===== src/rtl/btb_update_arb_if.sv =====
// ---------------------------------------------------------------------------
// btb_update_arb_if
//   Bundles the two-port branch-resolution update requests, the drain enable,
//   the BTB update port and the occupancy/perf outputs of btb_update_arb.
//
//   master : execute-stage / BTB side (drives requests and drain enable)
//   slave  : the arbiter (drives ready, BTB update port, count, perf counter)
//
//   req_valid_i[1:0]        per-port update request valid
//   req_ready_o[1:0]        per-port accept (valid & ready at a rising edge)
//   req_pc_i[1:0]           per-port branch PC
//   req_target_i[1:0]       per-port resolved target
//   req_taken_i[1:0]        per-port actual outcome
//   req_is_branch_i[1:0]    per-port conditional-branch flag (0 = jump)
//   drain_en_i              0 = hold FIFO contents, issue nothing
//   update_valid_o          BTB update_valid
//   update_pc_o             BTB update_pc
//   update_target_o         BTB update_target
//   update_taken_o          BTB update_taken
//   update_is_branch_o      BTB update_is_branch
//   fifo_count_o            current FIFO occupancy
//   issued_cnt_o            saturating count of issued updates
// ---------------------------------------------------------------------------
interface btb_update_arb_if #(
    parameter int DEPTH = 4,
    parameter int CNT_W = 16
);
    logic [1:0]             req_valid_i;
    logic [1:0]             req_ready_o;
    logic [1:0][31:0]       req_pc_i;
    logic [1:0][31:0]       req_target_i;
    logic [1:0]             req_taken_i;
    logic [1:0]             req_is_branch_i;
    logic                   drain_en_i;

    logic                   update_valid_o;
    logic [31:0]            update_pc_o;
    logic [31:0]            update_target_o;
    logic                   update_taken_o;
    logic                   update_is_branch_o;

    logic [$clog2(DEPTH):0] fifo_count_o;
    logic [CNT_W-1:0]       issued_cnt_o;

    modport master (
        output req_valid_i,
        output req_pc_i,
        output req_target_i,
        output req_taken_i,
        output req_is_branch_i,
        output drain_en_i,
        input  req_ready_o,
        input  update_valid_o,
        input  update_pc_o,
        input  update_target_o,
        input  update_taken_o,
        input  update_is_branch_o,
        input  fifo_count_o,
        input  issued_cnt_o
    );

    modport slave (
        input  req_valid_i,
        input  req_pc_i,
        input  req_target_i,
        input  req_taken_i,
        input  req_is_branch_i,
        input  drain_en_i,
        output req_ready_o,
        output update_valid_o,
        output update_pc_o,
        output update_target_o,
        output update_taken_o,
        output update_is_branch_o,
        output fifo_count_o,
        output issued_cnt_o
    );
endinterface


===== src/rtl/btb_update_arb.sv =====
// ---------------------------------------------------------------------------
// btb_update_arb
//   Shares the single BTB update port between the branch ALU (port 0) and the
//   JALR/AGU unit (port 1). One request per cycle is accepted (round-robin on
//   contention) into a small in-order FIFO, which drains one entry per cycle
//   to the BTB while drain_en_i is high. A saturating counter tracks issued
//   updates for perf monitoring.
//
//   clk       clock
//   rst_n     synchronous active-low reset
//   bus       btb_update_arb_if.slave (request ports, drain enable, BTB
//             update port, fifo_count_o, issued_cnt_o)
//
//   DEPTH     FIFO entries, power of 2, >= 2
//   CNT_W     width of the issued-update counter
// ---------------------------------------------------------------------------
module btb_update_arb #(
    parameter int DEPTH = 4,
    parameter int CNT_W = 16
) (
    input  logic            clk,
    input  logic            rst_n,
    btb_update_arb_if.slave bus
);
    localparam int PTR_W = $clog2(DEPTH);
    localparam int OCC_W = PTR_W + 1;

    typedef struct packed {
        logic [31:0] pc;
        logic [31:0] target;
        logic        taken;
        logic        is_branch;
    } entry_t;

    entry_t           fifo_q [DEPTH];
    entry_t           fifo_d [DEPTH];
    logic [PTR_W-1:0] wr_ptr_q, wr_ptr_d;
    logic [PTR_W-1:0] rd_ptr_q, rd_ptr_d;
    logic [OCC_W-1:0] count_q, count_d;
    logic             rr_pri_q, rr_pri_d;
    logic             accept_en_q, accept_en_d;
    logic [CNT_W-1:0] issued_q, issued_d;

    logic [1:0]       grant;
    logic             space;
    logic             enq;
    logic             pop;
    logic             sel;
    entry_t           wr_entry;
    entry_t           head;

    // Arbitration. Space is judged on the registered occupancy only, so a
    // full FIFO refuses requests even in a cycle where it also pops.
    // accept_en_q keeps ready low for the first cycle after reset.
    always_comb begin
        space = (count_q < OCC_W'(DEPTH));
        grant = 2'b00;
        if (space && rst_n && accept_en_q) begin
            case (bus.req_valid_i)
                2'b01:   grant = 2'b01;
                2'b10:   grant = 2'b10;
                2'b11:   grant = rr_pri_q ? 2'b10 : 2'b01;
                default: grant = 2'b00;
            endcase
        end
    end

    assign enq = |grant;
    assign sel = grant[1];

    always_comb begin
        wr_entry.pc        = bus.req_pc_i[sel];
        wr_entry.target    = bus.req_target_i[sel];
        wr_entry.taken     = bus.req_taken_i[sel];
        wr_entry.is_branch = bus.req_is_branch_i[sel];
    end

    // The BTB accepts every cycle, so a presented update is also a pop.
    assign head = fifo_q[rd_ptr_q];
    assign pop  = rst_n && (count_q != '0) && bus.drain_en_i;

    assign bus.req_ready_o        = grant;
    assign bus.update_valid_o     = pop;
    assign bus.update_pc_o        = head.pc;
    assign bus.update_target_o    = head.target;
    assign bus.update_taken_o     = head.taken;
    assign bus.update_is_branch_o = head.is_branch;
    assign bus.fifo_count_o       = count_q;
    assign bus.issued_cnt_o       = issued_q;

    always_comb begin
        fifo_d = fifo_q;
        if (enq) begin
            fifo_d[wr_ptr_q] = wr_entry;
        end

        // Pointers wrap naturally because DEPTH is a power of 2.
        wr_ptr_d = wr_ptr_q + PTR_W'(enq);
        rd_ptr_d = rd_ptr_q + PTR_W'(pop);

        case ({enq, pop})
            2'b10:   count_d = count_q + OCC_W'(1);
            2'b01:   count_d = count_q - OCC_W'(1);
            default: count_d = count_q;
        endcase

        rr_pri_d = enq ? ~sel : rr_pri_q;

        issued_d = issued_q;
        if (pop && (issued_q != {CNT_W{1'b1}})) begin
            issued_d = issued_q + CNT_W'(1);
        end

        accept_en_d = 1'b1;
    end

    always_ff @(posedge clk) begin
        if (!rst_n) begin
            wr_ptr_q    <= '0;
            rd_ptr_q    <= '0;
            count_q     <= '0;
            rr_pri_q    <= 1'b0;
            accept_en_q <= 1'b0;
            issued_q    <= '0;
        end else begin
            wr_ptr_q    <= wr_ptr_d;
            rd_ptr_q    <= rd_ptr_d;
            count_q     <= count_d;
            rr_pri_q    <= rr_pri_d;
            accept_en_q <= accept_en_d;
            issued_q    <= issued_d;
        end
    end

    // Storage needs no reset: an entry is only visible once count covers it.
    always_ff @(posedge clk) begin
        fifo_q <= fifo_d;
    end

endmodule

===== src/flat_wrapper.sv =====
// flat-port wrapper written by rule: the top's interface ports become plain ports
module btb_update_arb_flat 
#(
    parameter int DEPTH = 4,
    parameter int CNT_W = 16
)
  (clk, rst_n, bus_req_valid_i, bus_req_pc_i, bus_req_target_i, bus_req_taken_i, bus_req_is_branch_i, bus_drain_en_i, bus_req_ready_o, bus_update_valid_o, bus_update_pc_o, bus_update_target_o, bus_update_taken_o, bus_update_is_branch_o, bus_fifo_count_o, bus_issued_cnt_o);
  btb_update_arb_if #(.DEPTH(DEPTH), .CNT_W(CNT_W)) bus_i ();
  input  logic clk;
  input  logic rst_n;
  input wire logic [$bits(bus_i.req_valid_i)-1:0] bus_req_valid_i;
  input wire logic [$bits(bus_i.req_pc_i)-1:0] bus_req_pc_i;
  input wire logic [$bits(bus_i.req_target_i)-1:0] bus_req_target_i;
  input wire logic [$bits(bus_i.req_taken_i)-1:0] bus_req_taken_i;
  input wire logic [$bits(bus_i.req_is_branch_i)-1:0] bus_req_is_branch_i;
  input wire logic [$bits(bus_i.drain_en_i)-1:0] bus_drain_en_i;
  output wire logic [$bits(bus_i.req_ready_o)-1:0] bus_req_ready_o;
  output wire logic [$bits(bus_i.update_valid_o)-1:0] bus_update_valid_o;
  output wire logic [$bits(bus_i.update_pc_o)-1:0] bus_update_pc_o;
  output wire logic [$bits(bus_i.update_target_o)-1:0] bus_update_target_o;
  output wire logic [$bits(bus_i.update_taken_o)-1:0] bus_update_taken_o;
  output wire logic [$bits(bus_i.update_is_branch_o)-1:0] bus_update_is_branch_o;
  output wire logic [$bits(bus_i.fifo_count_o)-1:0] bus_fifo_count_o;
  output wire logic [$bits(bus_i.issued_cnt_o)-1:0] bus_issued_cnt_o;
  assign bus_i.req_valid_i = bus_req_valid_i;
  assign bus_i.req_pc_i = bus_req_pc_i;
  assign bus_i.req_target_i = bus_req_target_i;
  assign bus_i.req_taken_i = bus_req_taken_i;
  assign bus_i.req_is_branch_i = bus_req_is_branch_i;
  assign bus_i.drain_en_i = bus_drain_en_i;
  assign bus_req_ready_o = bus_i.req_ready_o;
  assign bus_update_valid_o = bus_i.update_valid_o;
  assign bus_update_pc_o = bus_i.update_pc_o;
  assign bus_update_target_o = bus_i.update_target_o;
  assign bus_update_taken_o = bus_i.update_taken_o;
  assign bus_update_is_branch_o = bus_i.update_is_branch_o;
  assign bus_fifo_count_o = bus_i.fifo_count_o;
  assign bus_issued_cnt_o = bus_i.issued_cnt_o;
  btb_update_arb #(.DEPTH(DEPTH), .CNT_W(CNT_W)) u_core (.clk(clk), .rst_n(rst_n), .bus(bus_i));
endmodule

===== config.mk =====
export PLATFORM = ihp-sg13g2
export DESIGN_NAME = btb_update_arb_flat
export DESIGN_NICKNAME = d
export VERILOG_FILES = /design/src/rtl/btb_update_arb_if.sv /design/src/rtl/btb_update_arb.sv /design/src/flat_wrapper.sv
export SDC_FILE = /design/constraint.sdc
export NUM_CORES = 1
export LEC_CHECK = 0
export BUFFER_PORTS_ARGS = -buffer_cell sg13g2_buf_2
export CORE_ASPECT_RATIO = 0.7
export CORE_MARGIN = 20
export CORE_UTILIZATION = 52
export CTS_CLUSTER_DIAMETER = 150
export DETAILED_ROUTE_END_ITERATION = 16
export PLACE_DENSITY = 0.82
export SETUP_SLACK_MARGIN = 0.3
export SLEW_MARGIN = 20
export SYNTH_ARGS = -nofsm -noshare
export SYNTH_HDL_FRONTEND = slang
export SYNTH_SLANG_ARGS = --single-unit
export TNS_END_PERCENT = 50

===== constraint.sdc =====
create_clock -name clk -period 1.3 [get_ports clk]
set_clock_uncertainty 0.15 [all_clocks]
set_input_delay 0.065 -clock clk [delete_from_list [all_inputs] [get_ports clk]]
set_output_delay 0.065 -clock clk [all_outputs]
set_load 0.1 [all_outputs]

======== Word level (Yosys, flattened, before mapping) ========
Cells that the tools add are included.
word-level totals
  latch bits .............................. 0
  logic and storage cells ................. 69
  ROM bits ................................ 0
  input bits .............................. 137
  bits in writable memories ............... 0
  output and inout bits ................... 88
  memories kept ........................... 0
  register bits ........................... 289
operators by class
  $mul .................................... 0
  equal/unequal tests ..................... 6
  div/mod/pow operators ................... 0
  bitwise operators ....................... 3
  shift operators ......................... 0
  muxes and demuxes ....................... 19
  $add $sub $neg .......................... 5
  reductions and logical operators ........ 9
  magnitude comparators ................... 5
operator list
  cell                                                                           count
  264-bit bitwise mux                                                            1
  66-bit two-way mux                                                             3
  66-bit binary-select mux with 2-bit select                                     1
  66-bit demux with 2-bit select                                                 1
  32-bit two-way mux                                                             4
  16-bit by 1-bit adder with 16-bit output (second input constant)               1
  16-bit inequality test (second input constant)                                 1
  2-bit == test (second input constant)                                          3
  3-bit >= comparator (second input constant)                                    2
  1-bit logical AND                                                              6
  2-bit NOT with 3-bit output                                                    2
  2-bit case mux with 3 select lines                                             1
  3-bit case mux with 2 select lines                                             1
  1-bit two-way mux                                                              5
  2-bit by 1-bit adder with 2-bit output                                         2
  2-bit by 1-bit == test with 1-bit output (second input constant)               2
  2-bit two-way mux                                                              2
  3-bit by 1-bit adder with 3-bit output (second input constant)                 1
  3-bit by 1-bit less-than comparator with 1-bit output (second input constant)  1
  3-bit less-than comparator (second input constant)                             1
  3-bit nonzero test                                                             1
  3-bit by 1-bit subtractor with 3-bit output (second input constant)            1
  1-bit by 2-bit less-than comparator with 1-bit output (second input constant)  1
  2-bit nonzero test                                                             1
  other kinds (2)                                                                2

======== Logic depth before layout (Yosys ltp) ========
Gate-level depths: netlist (run 1).
  word-level depth ........................ 7
  depth in mapped cells ................... 9
  mapped depth without buffers ............ 4

======== Worst setup path after synthesis (run 1) ========
No wires, ideal clock.
  path type ............................... reg2reg
  from .................................... register u_core.count_q[2] (netlist: u_core.bus.fifo_count_o[2])
  to ...................................... register u_core.rd_ptr_q[0]
  setup slack ............................. -729 ps
  cell stages (with the launch flop) ...... 6
  data arrival time ....................... 1,755 ps
  period minus slack after synthesis ...... 2,029 ps
  required time ........................... 1,025 ps
  buffers on the path ..................... 1
  cells stage by stage .................... dfrbpq_1 -> buf_4 -> nor3_2 -> nor2_1 -> xnor2_1 -> nor2_1
between the ends
  word-level cells in the longest chain between the ends .. 4
ends and longest elaborated chain
  element                                 RTL line               RTL
  from (decl)                             btb_update_arb.sv:39   logic [OCC_W-1:0] count_q, count_d;
  from (signal assigned)                  btb_update_arb.sv:128  count_q <= count_d;
  3-bit nonzero test                      btb_update_arb.sv:80   assign pop = rst_n && (count_q != '0) && bus.drain_en_i;
  1-bit logical AND (2 in series)         btb_update_arb.sv:80
  net bus_update_valid_o                  flat_wrapper.sv:18     output wire logic [$bits(bus_i.update_valid_o)-1:0] bus_update_valid_o;
  2-bit by 1-bit adder with 2-bit output  btb_update_arb.sv:99   rd_ptr_d = rd_ptr_q + PTR_W'(pop);
  to (signal assigned)                    btb_update_arb.sv:127  rd_ptr_q <= rd_ptr_d;
  to (decl)                               btb_update_arb.sv:38   logic [PTR_W-1:0] rd_ptr_q, rd_ptr_d;
The timed path passes the listed nets, and every way through them passes these cells.
A chain may end at the register's enable or synchronous reset.

======== Final worst setup path (run 1) ========
  from .................................... register u_core.count_q[2] (netlist: u_core.bus.fifo_count_o[2])
  to ...................................... register u_core.fifo_q[44] (netlist bit)
between the ends
  word-level cells in the longest chain between the ends .. 7
ends and longest elaborated chain
  element                                                 RTL line               RTL
  3-bit less-than comparator (*)                          btb_update_arb.sv:56   space = (count_q < OCC_W'(DEPTH));
  1-bit logical AND (*) (2 in series)                     btb_update_arb.sv:58   if (space && rst_n && accept_en_q) begin
  2-bit two-way mux (*)                                   btb_update_arb.sv:58
  32-bit two-way mux (not written as such) (2 in series)  btb_update_arb.sv:72   wr_entry.pc = bus.req_pc_i[sel];
  264-bit bitwise mux                                     btb_update_arb.sv:94   fifo_d[wr_ptr_q] = wr_entry;
  to (signal assigned)                                    btb_update_arb.sv:137  fifo_q <= fifo_d;
  to (decl)                                               btb_update_arb.sv:35   entry_t fifo_q [DEPTH];
Every way passes the cells marked *; elsewhere a longest branch is shown, timed or not. The select of a mux whose other input is x is not followed.

==> impl_results.md, run 1 <==
- R2R setup slack: -0.28 ns
- DP Wirelength: 41.8 mm
- Worst min-delay path class: input port to register
- Share of the synthesized area in the top cell type: roughly 56%
- Worst hold endpoint: u_core.bus.issued_cnt_o[2]
- Vias per cell: about 6.4
- IO Pins: 225
- Clock Path Buffers: 3
- Fill cells: 1141
- Via count: between 10000 and 15000
- Worst skew pair latency: 0.31 ns
- Critical R2R Capture: u_core.fifo_q[44]
- Placement row count: 48
- Mapped Area: about 25000 sq um
- Worst Setup Start Kind: register
- First-pass GRT wire length: about 110 mm
- Status: finished, violations left
- CP dominant cell by count: buf_16
- H-tree depth: 3
- Largest net degree at the start of global routing: 9
- Most used flip-flop cell after synthesis: dfrbpq_1
- Ranking of synthesized cells by area: dfrbpq_1, mux4_1, a21oi_1
- Antenna Nets Post-Route: 0
- Number of warnings issued by yosys: 1
- Slew @ Worst Pin: between 0.2 and 0.3 ns
- Final Max Tran Viols: 0
- Final period utilization: 121%
- Residual DRC: 0
- Initial antenna violation count: 0
- Slew Limit Headroom: approximately nine tenths
- R2r worst-path depth: 10
- Tapcells: 0
- Max Clk Rate: 634 MHz
- Post-synthesis sequential area ratio: between 50% and 60%
- Worst Setup Slack, final: -0.276 ns
- Fraction of layout cells with a size suffix above 1: about two fifths
- Core area: approximately 48000 sq um
- TritonCTS clock tree: done
- Commonest non-fill, non-tap cell in the layout: tiehi
- Area grow syn2layout: 65.2%
- Leak pwr: around 950 nW
- Global Route Usage Sum: between 10% and 20%
- Initial Utilization: 53.1%
- Syn Inst Count: roughly 1300
- Pre-CTS setup slack: -0.219 ns
- WHS Path Cells: 5
- Non-filler cells, final: ~2100
- TNS Setup: -40.62 ns
- Critical-path top delay cell: dfrbpq_2
- FF+latch count, synth: 289
- Clock transition at the registers of the reported paths: about 0.030 ns
- CP endpoint kind: register
- Failing checks: negative setup slack
- Vias in the first global route: around 13000
- First drt pass iteration count: 4
- Drt total wl: slightly above 80 mm
- Die height: 225 um
- Maxcap violations: 0
- RR Startpoint: u_core.bus.fifo_count_o[2]
- DIE AREA: just under 70000 sq um
- N_diodes: 0
- Gr ovfl total: 0
- Number of port buffers: 224
- Die span in x: 304 um
- Pwr/cell area: about 730 nW/um^2
- Crit path buffers/inverters: 6
- Final setup violation count: roughly 340
- Max incr delay on CP: 0.19 ns
- Metal3 wire len: 28.9 mm
- CTS Buf Count: 46
- Wire per inst: ~38 um
- WL Metal2: between 40 and 50 mm
- GPL Wtd Cong: about 0.54
- Minimum clock period: 1.58 ns
- Pins over their fanout limit: 0
- Worst EP required: 1.32 ns
- Clk sinks: 289
- Yosys top cell by area: dfrbpq_1
- Crit-path cells: nand3b_1 -> buf_2 -> buf_1 -> nor4_2 -> buf_2 -> buf_16 -> buf_16 -> buf_16 -> nor2_2 -> a21oi_1
- Final-report hold violation count: 0
- Nets: between 2000 and 2500
- Post-synthesis cell type count: 32
- VDD IR max: between 9000 and 10000 uV
- Syn avg cell area: between 15 and 20 sq um
- DRT iter0 DRCs: 1099
- Most frequent cells in the layout: tiehi, dfrbpq_1, a21oi_2
- Total power draw: between 30 and 40 mW
- Min-delay src: rst_n
- Critical Path AT: 1.60 ns
- Buffer type at the clock tree root: buf_8
- Setup CP Type: register to register
- Dpl cells: 1902
- CP Max Fanout: 8
- Wire length on Metal4: 7.39 mm
- CP top delay family: buffers and inverters
- RSZ-0062 raised after global routing: yes
[metrics by stage]
step,instance area [sq um],utilization (%),hold slack (ns)
after global placement,33600,70.2,0.107
final,42000,87.7,0.0709
after global routing,42000,87.7,0.0376
after floorplan,27700,-,-0.0528
after CTS,40400,84.4,0.0224
after detailed placement,33600,70.2,0.129
[final cells by class]
type	count	area (sq um)	area share, %
Sequential cell	289	14200	33.8
Timing Repair Buffer	585	12100	28.7
Tie cell	289	2100	4.99
Inverter	146	795	1.89
Multi-Input combinational cell	768	10800	25.7
Clock buffer	50	2070	4.93
Clock inverter	1	5.44	0.0130
[registers in the layout (all words and copies together), names as in the netlist]
register and cells:
u_core.rr_pri_q 1, u_core.wr_ptr_q 2, u_core.bus.issued_cnt_o 16, u_core.rd_ptr_q 2, u_core.accept_en_q 1, u_core.fifo_q 264, u_core.bus.fifo_count_o 3
[worst reg2reg max path: cells and delay by family, from the launching register on]
family | cells | stage delay [ns]
AO/OA/AOI/OAI | 1 | 0.11
buffers and inverters | 6 | 0.64
flip-flops | 1 | 0.19
AND/OR/NAND/NOR | 3 | 0.35
[logic make-up after synthesis]
kind of cell	count (synthesis)	share of synthesized area, %
compound gates	292	10.5
xor+xnor	5	0.285
buf+inv	238	8.07
flops	289	55.7
mux	136	15.0
other cells	1	0.0285
simple gates	335	10.4
[how the worst max path moves through the flow]
stage                                          start                  to  slack (ns)  cells past startpoint
after detailed placement  u_core.bus.fifo_count_o[2]   u_core.fifo_q[48]       -0.22                      9
after floorplan           u_core.bus.fifo_count_o[2]   u_core.fifo_q[87]       -0.22                      8
after CTS                         u_core.rd_ptr_q[0]  bus_update_pc_o[9]       -0.14                      4
after global routing              u_core.accept_en_q   u_core.fifo_q[44]       -0.36                     10
final                     u_core.bus.fifo_count_o[2]   u_core.fifo_q[44]       -0.28                     10
after global placement    u_core.bus.fifo_count_o[2]   u_core.fifo_q[67]       -0.09                      7
[layer usage]
metal   up-vias  track usage (%)  share of wire [%]
Metal1     6057                -                  -
Metal2     6618             37.6                 55
Metal3      892             17.8                 36
Metal4        5            0.868                9.1
Metal5        -                0              0.019
[synthesized netlist by cell type, types with 5 or more instances]
cell type  number
buf_1          15
nor3_1         11
nor2_1        281
mux2_1         52
buf_8          22
and2_1          5
dfrbpq_1      289
mux4_1         66
inv_1         146
nand2_1         7
nand3_1         6
mux2_2         18
buf_2          31
nor4_2          5
buf_4          24
a21oi_1       277
o21ai_1        11
[timing repair]
action | in CTS | in global routing
hold endpoints to repair | 275 | 0
setup endpoints to repair | 364 | 371
resized for setup | 335 | 212
hold buffers | 135 | 0
setup buffers | 27 | 13
pin swaps | 28 | 34
[where the power goes]
part | switching [mW] | internal, mW
sequential | 0.884 | 14.3
clock | 2.89 | 5.08
combinational | 4.03 | 3.67
total | 7.80 | 23.0
(Power assumes the default switching activity.)
==> run 2, diff against run 1 <==
--- a/config.mk
+++ b/config.mk
@@ -6,14 +6,15 @@
 export NUM_CORES = 1
 export LEC_CHECK = 0
 export BUFFER_PORTS_ARGS = -buffer_cell sg13g2_buf_2
+export CELL_PAD_IN_SITES_DETAIL_PLACEMENT = 0
+export CELL_PAD_IN_SITES_GLOBAL_PLACEMENT = 2
 export CORE_ASPECT_RATIO = 0.7
 export CORE_MARGIN = 20
-export CORE_UTILIZATION = 52
+export CORE_UTILIZATION = 36
 export CTS_CLUSTER_DIAMETER = 150
 export DETAILED_ROUTE_END_ITERATION = 16
-export PLACE_DENSITY = 0.82
+export PLACE_DENSITY = 0.81
 export SETUP_SLACK_MARGIN = 0.3
-export SLEW_MARGIN = 20
 export SYNTH_ARGS = -nofsm -noshare
 export SYNTH_HDL_FRONTEND = slang
 export SYNTH_SLANG_ARGS = --single-unit
==> impl_results.md, run 2 (synthesis gave the netlist of run 1 again) <==
- Status: finished, violations left
- Failing checks: negative setup slack
- Worst EP required: 1.30 ns
- IO Pins: 225
- Setup CP Type: register to register
- Area grow syn2layout: 66.1%
- Max Clk Rate: approximately 700 MHz
- Residual DRC: 0
- CP top delay family: buffers and inverters
- Fill cells: 3283
- Worst skew pair latency: ~0.27 ns
- N_diodes: 0
- Metal3 usage: roughly 12%
- Critical Path AT: approximately 1.4 ns
- Clock Path Buffers: 3
- Grt Metal2 use: 18.9%
- Most flops, register: u_core.fifo_q
- CP endpoint kind: register
- RSZ-0062 raised after global routing: yes
- Slew @ Worst Pin: 0.253 ns
- Core area: around 70000 sq um
- Min-delay src: rst_n
- Worst hold endpoint: u_core.bus.issued_cnt_o[0]
- Dpl cells: around 1900
- TNS Setup: -28.05 ns
- Vias in the first global route: ~12000
- Worst min-delay path class: input port to register
- WHS Path Cells: 5
- Sequential cell area: roughly 14000 sq um
- R2r worst-path depth: 8
- Final period utilization: 110%
- Slew Limit Headroom: approximately nine tenths
- Via count: 11133
- Pwr/cell area: 721 nW/um^2
- Clock transition at the registers of the reported paths: ~0.03 ns
- Die height: 262 um
- CP Max Fanout: 8
- Crit path buffers/inverters: 4
- CP dominant cell by count: buf_1
- R2R setup slack: -0.13 ns
- Placed inst area: between 30000 and 40000 sq um
- First drt pass iteration count: 4
- DP Wirelength: around 40 mm
- Nets: 2278
- Final Max Tran Viols: 0
- Placement row count: 58
- Initial antenna violation count: 0
- Minimum clock period: 1.43 ns
- Final-report hold violation count: 0
- Number of port buffers: 224
- RR Startpoint: u_core.bus.fifo_count_o[2]
- GPL Wtd Cong: 0.515
- Max incr delay on CP: approximately 0.23 ns
- Non-filler cells, final: ~2100
- VDD IR max: ~12000 uV
- Wire per inst: approximately 26 um
- TritonCTS clock tree: done
- DIE AREA: ~94000 sq um
- Worst Setup Start Kind: register
- Clk sinks: 289
- Largest net degree at the start of global routing: 9
- Largest register FFs: about 260
- H-tree depth: 3
- Grt Metal4 use: less than 1%
- Critical-path top delay cell: mux2_2
- Maxcap violations: 0
- Critical R2R Capture: u_core.fifo_q[239]
- Crit-path cells: nand3b_1 -> buf_1 -> nor3_2 -> buf_2 -> buf_16 -> buf_1 -> mux2_2 -> a21oi_1
- Commonest non-fill, non-tap cell in the layout: tiehi
- Busiest grt layer: Metal2
- Buffer type at the clock tree root: buf_16
- Tapcells: 0
- Gr ovfl total: 0
- Die span in x: approximately 360 um
- Global Route Usage Sum: under 10%
- Vias per cell: between 5 and 6
- Drt total wl: around 56 mm
- Initial Utilization: 36.6%
- Pins over their fanout limit: 0
- Leak pwr: between 2000 and 2500 nW
- Final setup violation count: roughly 320
- CTS Buf Count: 46
- Worst Setup Slack, final: -0.134 ns
- First-pass GRT wire length: approximately 85 mm
- Critical Path Start: u_core.bus.fifo_count_o[2]
- DRT iter0 DRCs: a little under 400
- Multi-input logic area: 10500 sq um
- Antenna Nets Post-Route: 0
- Most frequent cells in the layout: tiehi, dfrbpq_1, nor2_1
- Fraction of layout cells with a size suffix above 1: 36.7%
- Final instance area: 42200 sq um
run 2: changes by cell type in the layout (fill, tap and decap cells not counted), sizes merged:
cell         change
dlygate4sd3      +2
buf             +14
run 2: area by class of cell:
type / count / share of cell area (%)
clock inverters: 1 / 0.0129
repair buffers: 601 / 29.3
flip-flops and latches: 289 / 33.6
tie cells: 289 / 4.97
inverters: 146 / 1.89
multi-input cells: 768 / 24.8
clock buffers: 50 / 5.37
run 2: per-layer routing:
metal,routed length (um),vias to the layer above
Metal5,0,-
Metal4,412,0
Metal3,24300,68
Metal2,31600,4979
Metal1,-,6086
run 2: tightest hold or removal path, delay by kind of cell:
kind	cells	cell delay [ns]
compound gates	2	0.10
buf+inv	3	0.28
run 2: worst max path at each step:
stage	endpoint	slack, ns	cells after the start
after floorplan	u_core.fifo_q[87]	-0.22	8
after global placement	u_core.fifo_q[111]	-0.21	6
after detailed placement	u_core.fifo_q[168]	-0.31	9
after CTS	bus_update_target_o[26]	-0.13	4
after global routing	u_core.fifo_q[41]	-0.26	8
final	u_core.fifo_q[239]	-0.13	8
run 2: timing repair:
item,CTS,global route
setup buffers,38,10
pin swaps,23,45
hold buffers,135,2
endpoints found under the setup margin,363,364
hold endpoints to repair,266,4
gates resized for setup,284,207
run 2: power breakdown:
part	switching (mW)	internal [mW]	total, mW
clock network	2.76	5.59	8.36
logic	3.53	3.67	7.20
registers	0.619	14.3	14.9
run 2: through the flow:
stage	power, mW	util, %	worst slack, ns	hold WS [ns]
3_3_place_gp	21.2	48.3	-0.208	0.141
2_1_floorplan	18.2	-	-0.220	-0.0528
5_1_grt	31.4	60.7	-0.260	0.0645
6_report	30.5	60.7	-0.134	0.0657
3_5_place_dp	21.3	48.4	-0.307	0.138
4_1_cts	30.4	58.4	-0.130	0.00246
==> run 3, diff against run 2 <==
--- a/config.mk
+++ b/config.mk
@@ -10,10 +10,9 @@
 export CELL_PAD_IN_SITES_GLOBAL_PLACEMENT = 2
 export CORE_ASPECT_RATIO = 0.7
 export CORE_MARGIN = 20
-export CORE_UTILIZATION = 36
-export CTS_CLUSTER_DIAMETER = 150
+export CORE_UTILIZATION = 43
 export DETAILED_ROUTE_END_ITERATION = 16
-export PLACE_DENSITY = 0.81
+export PLACE_DENSITY = 0.91
 export SETUP_SLACK_MARGIN = 0.3
 export SYNTH_ARGS = -nofsm -noshare
 export SYNTH_HDL_FRONTEND = slang
==> constraint.sdc (replaced) <==
create_clock -name clk -period 1.7 [get_ports clk]
set_clock_uncertainty 0.15 [all_clocks]
set_input_delay 0.085 -clock clk [delete_from_list [all_inputs] [get_ports clk]]
set_output_delay 0.085 -clock clk [all_outputs]
set_load 0.1 [all_outputs]
==> impl_results.md, run 3 (synthesis gave the netlist of run 1 again) <==
- Status: finished, violations left
- Failing checks: negative hold slack
- Fraction of layout cells with a size suffix above 1: 24.6%
- DIE AREA: between 80000 and 90000 sq um
- H-tree depth: 3
- Most flops, register: u_core.fifo_q
- Setup CP Type: register to register
- Core area: ~58000 sq um
- Switching power: slightly above 5 mW
- Pwr/cell area: slightly below 600 nW/um^2
- IO Pins: 225
- Area grow syn2layout: 49.1%
- Largest net degree at the start of global routing: 9
- Total power draw: around 23 mW
- DRT iter0 DRCs: ~450
- Metal3 usage: between 10% and 20%
- VDD IR max: 17000 uV
- Commonest non-fill, non-tap cell in the layout: tiehi
- Pins over their fanout limit: 0
- Non-filler cells, final: ~2100
- Global Route Usage Sum: 8.60%
- Max Clk Rate: 694 MHz
- Seq pwr share: about half
- Maxcap violations: 0
- Worst skew pair latency: approximately 0.26 ns
- Dpl cells: around 1900
- GPL Wtd Cong: between 0.5 and 0.6
- Slew Limit Headroom: between 90% and 100%
- Via count: about 11000
- Grt Metal4 use: 0.0748%
- Gr ovfl total: 0
- Clk sinks: slightly below 300
- Critical Path AT: roughly 1.4 ns
- Min Hold Slack: -0.0160 ns
- Min-delay src: bus_req_pc_i[33]
- TNS Setup: 0 ns
- Multi-input logic area: between 9000 and 10000 sq um
- Fill cells: 2648
- Clock power frac: between 20% and 30%
- Grt Metal2 use: between 20% and 30%
- First-pass GRT wire length: a little over 80 mm
- Final period utilization: 84.7%
- DP Wirelength: just under 40 mm
- CTS Buf Count: 46
- Wire per inst: roughly 26 um
- Sw Ratio: 22.4%
- CP Max Fanout: 8
- Final setup violation count: 0
- Die span in x: 331 um
- Vias per cell: about 5.3
- Number of port buffers: around 220
- Final Max Tran Viols: 0
- Worst EP required: 1.68 ns
- Worst min-delay path class: input port to register
- Leak pwr: about 1600 nW
- RSZ-0062 raised after global routing: yes
- Critical Path Start: u_core.bus.fifo_count_o[2]
- Sequential cell area: between 10000 and 15000 sq um
- CP endpoint kind: register
- Largest register FFs: 264
- Final Util: 65.2%
- Drt total wl: ~54 mm
- Tapcells: 0
- Worst Setup Start Kind: register
- Clock transition at the registers of the reported paths: 0.02 ns
- Clock Path Buffers: 3
- Antenna Nets Post-Route: 0
- Initial antenna violation count: 0
- N_diodes: 0
- Combinational Power Share: between 20% and 30%
- Internal power: 17.5 mW
- Vias in the first global route: around 12000
- Nets: 2216
- Buffer type at the clock tree root: buf_16
- Placement row count: 53
- Slew @ Worst Pin: 0.242 ns
- Residual DRC: 0
- First drt pass iteration count: 4
- TritonCTS clock tree: done
- Die height: 243 um
- Final-report hold violation count: 4
- Most frequent cells in the layout: tiehi, nor2_1, dfrbpq_1
- Minimum clock period: 1.44 ns
- Busiest grt layer: Metal2
- Initial Utilization: between 40 and 50%
- RR Startpoint: u_core.bus.fifo_count_o[2]
run 3: changes by cell type in the layout (fill, tap and decap cells not counted), sizes merged:
cell	previous run	this run
buf	514	462
dlygate4sd3	137	127
run 3: worst max-delay path, cell delays in order, from the launching register on:
cell	delay, ns
dfrbpq_2	0.18
nand3b_1	0.15
nor3_2	0.15
buf_4	0.15
buf_8	0.09
buf_1	0.13
mux2_2	0.23
a21oi_1	0.09
run 3: metal layers:
| metal | share of wire [%] | wire [um] |
|---|---|---|
| Metal5 | 0.013 | 7 |
| Metal2 | 57 | 30300 |
| Metal3 | 43 | 22800 |
| Metal4 | 0.83 | 444 |
run 3: final timing paths:
kind	to	slack, ns	cells after the start
worst max register to register	u_core.fifo_q[245]	0.26	7
worst min register to register	u_core.bus.issued_cnt_o[3]	0.15	1
worst max-delay path	u_core.fifo_q[245]	0.26	7
worst min-delay path	u_core.fifo_q[167]	-0.02	4
run 3: through the flow:
stage / instance area, sq um / hold slack, ns / worst slack (ns)
floorplan: 27700 / -0.0328 / 0.180
global placement: 31800 / 0.140 / 0.127
detailed placement: 31800 / 0.143 / 0.0740
CTS: 37000 / -0.0490 / 0.236
global route: 37900 / -0.0326 / 0.161
finish: 37900 / -0.0160 / 0.260
run 3: layout make-up:
type                       instances  share of cell area, %
multi-input combinational        768                   25.0
clock buffer                      50                   5.98
timing repair buffer             539                   24.0
inverter                         146                   2.11
clock inverter                     1                 0.0144
tie                              289                   5.53
sequential                       289                   37.4
run 3: power by group through the flow:
| stage | combinational (mW) | sequential (mW) | clock [mW] |
|---|---|---|---|
| 4_1_cts | 4.80 | 11.4 | 6.44 |
| 5_1_grt | 5.16 | 11.5 | 6.66 |
| 3_3_place_gp | 4.43 | 11.4 | 0 |
| 3_5_place_dp | 4.48 | 11.4 | 0 |
| 2_1_floorplan | 2.66 | 11.3 | 0 |
| 6_report | 4.87 | 11.4 | 6.36 |
run 3: repair_timing:
item,in CTS,in global routing
setup endpoints to repair,328,325
setup buffers,10,14
hold buffers,126,1
endpoints found under the hold margin,252,5
gates resized for setup,130,130
pin swaps,3,9
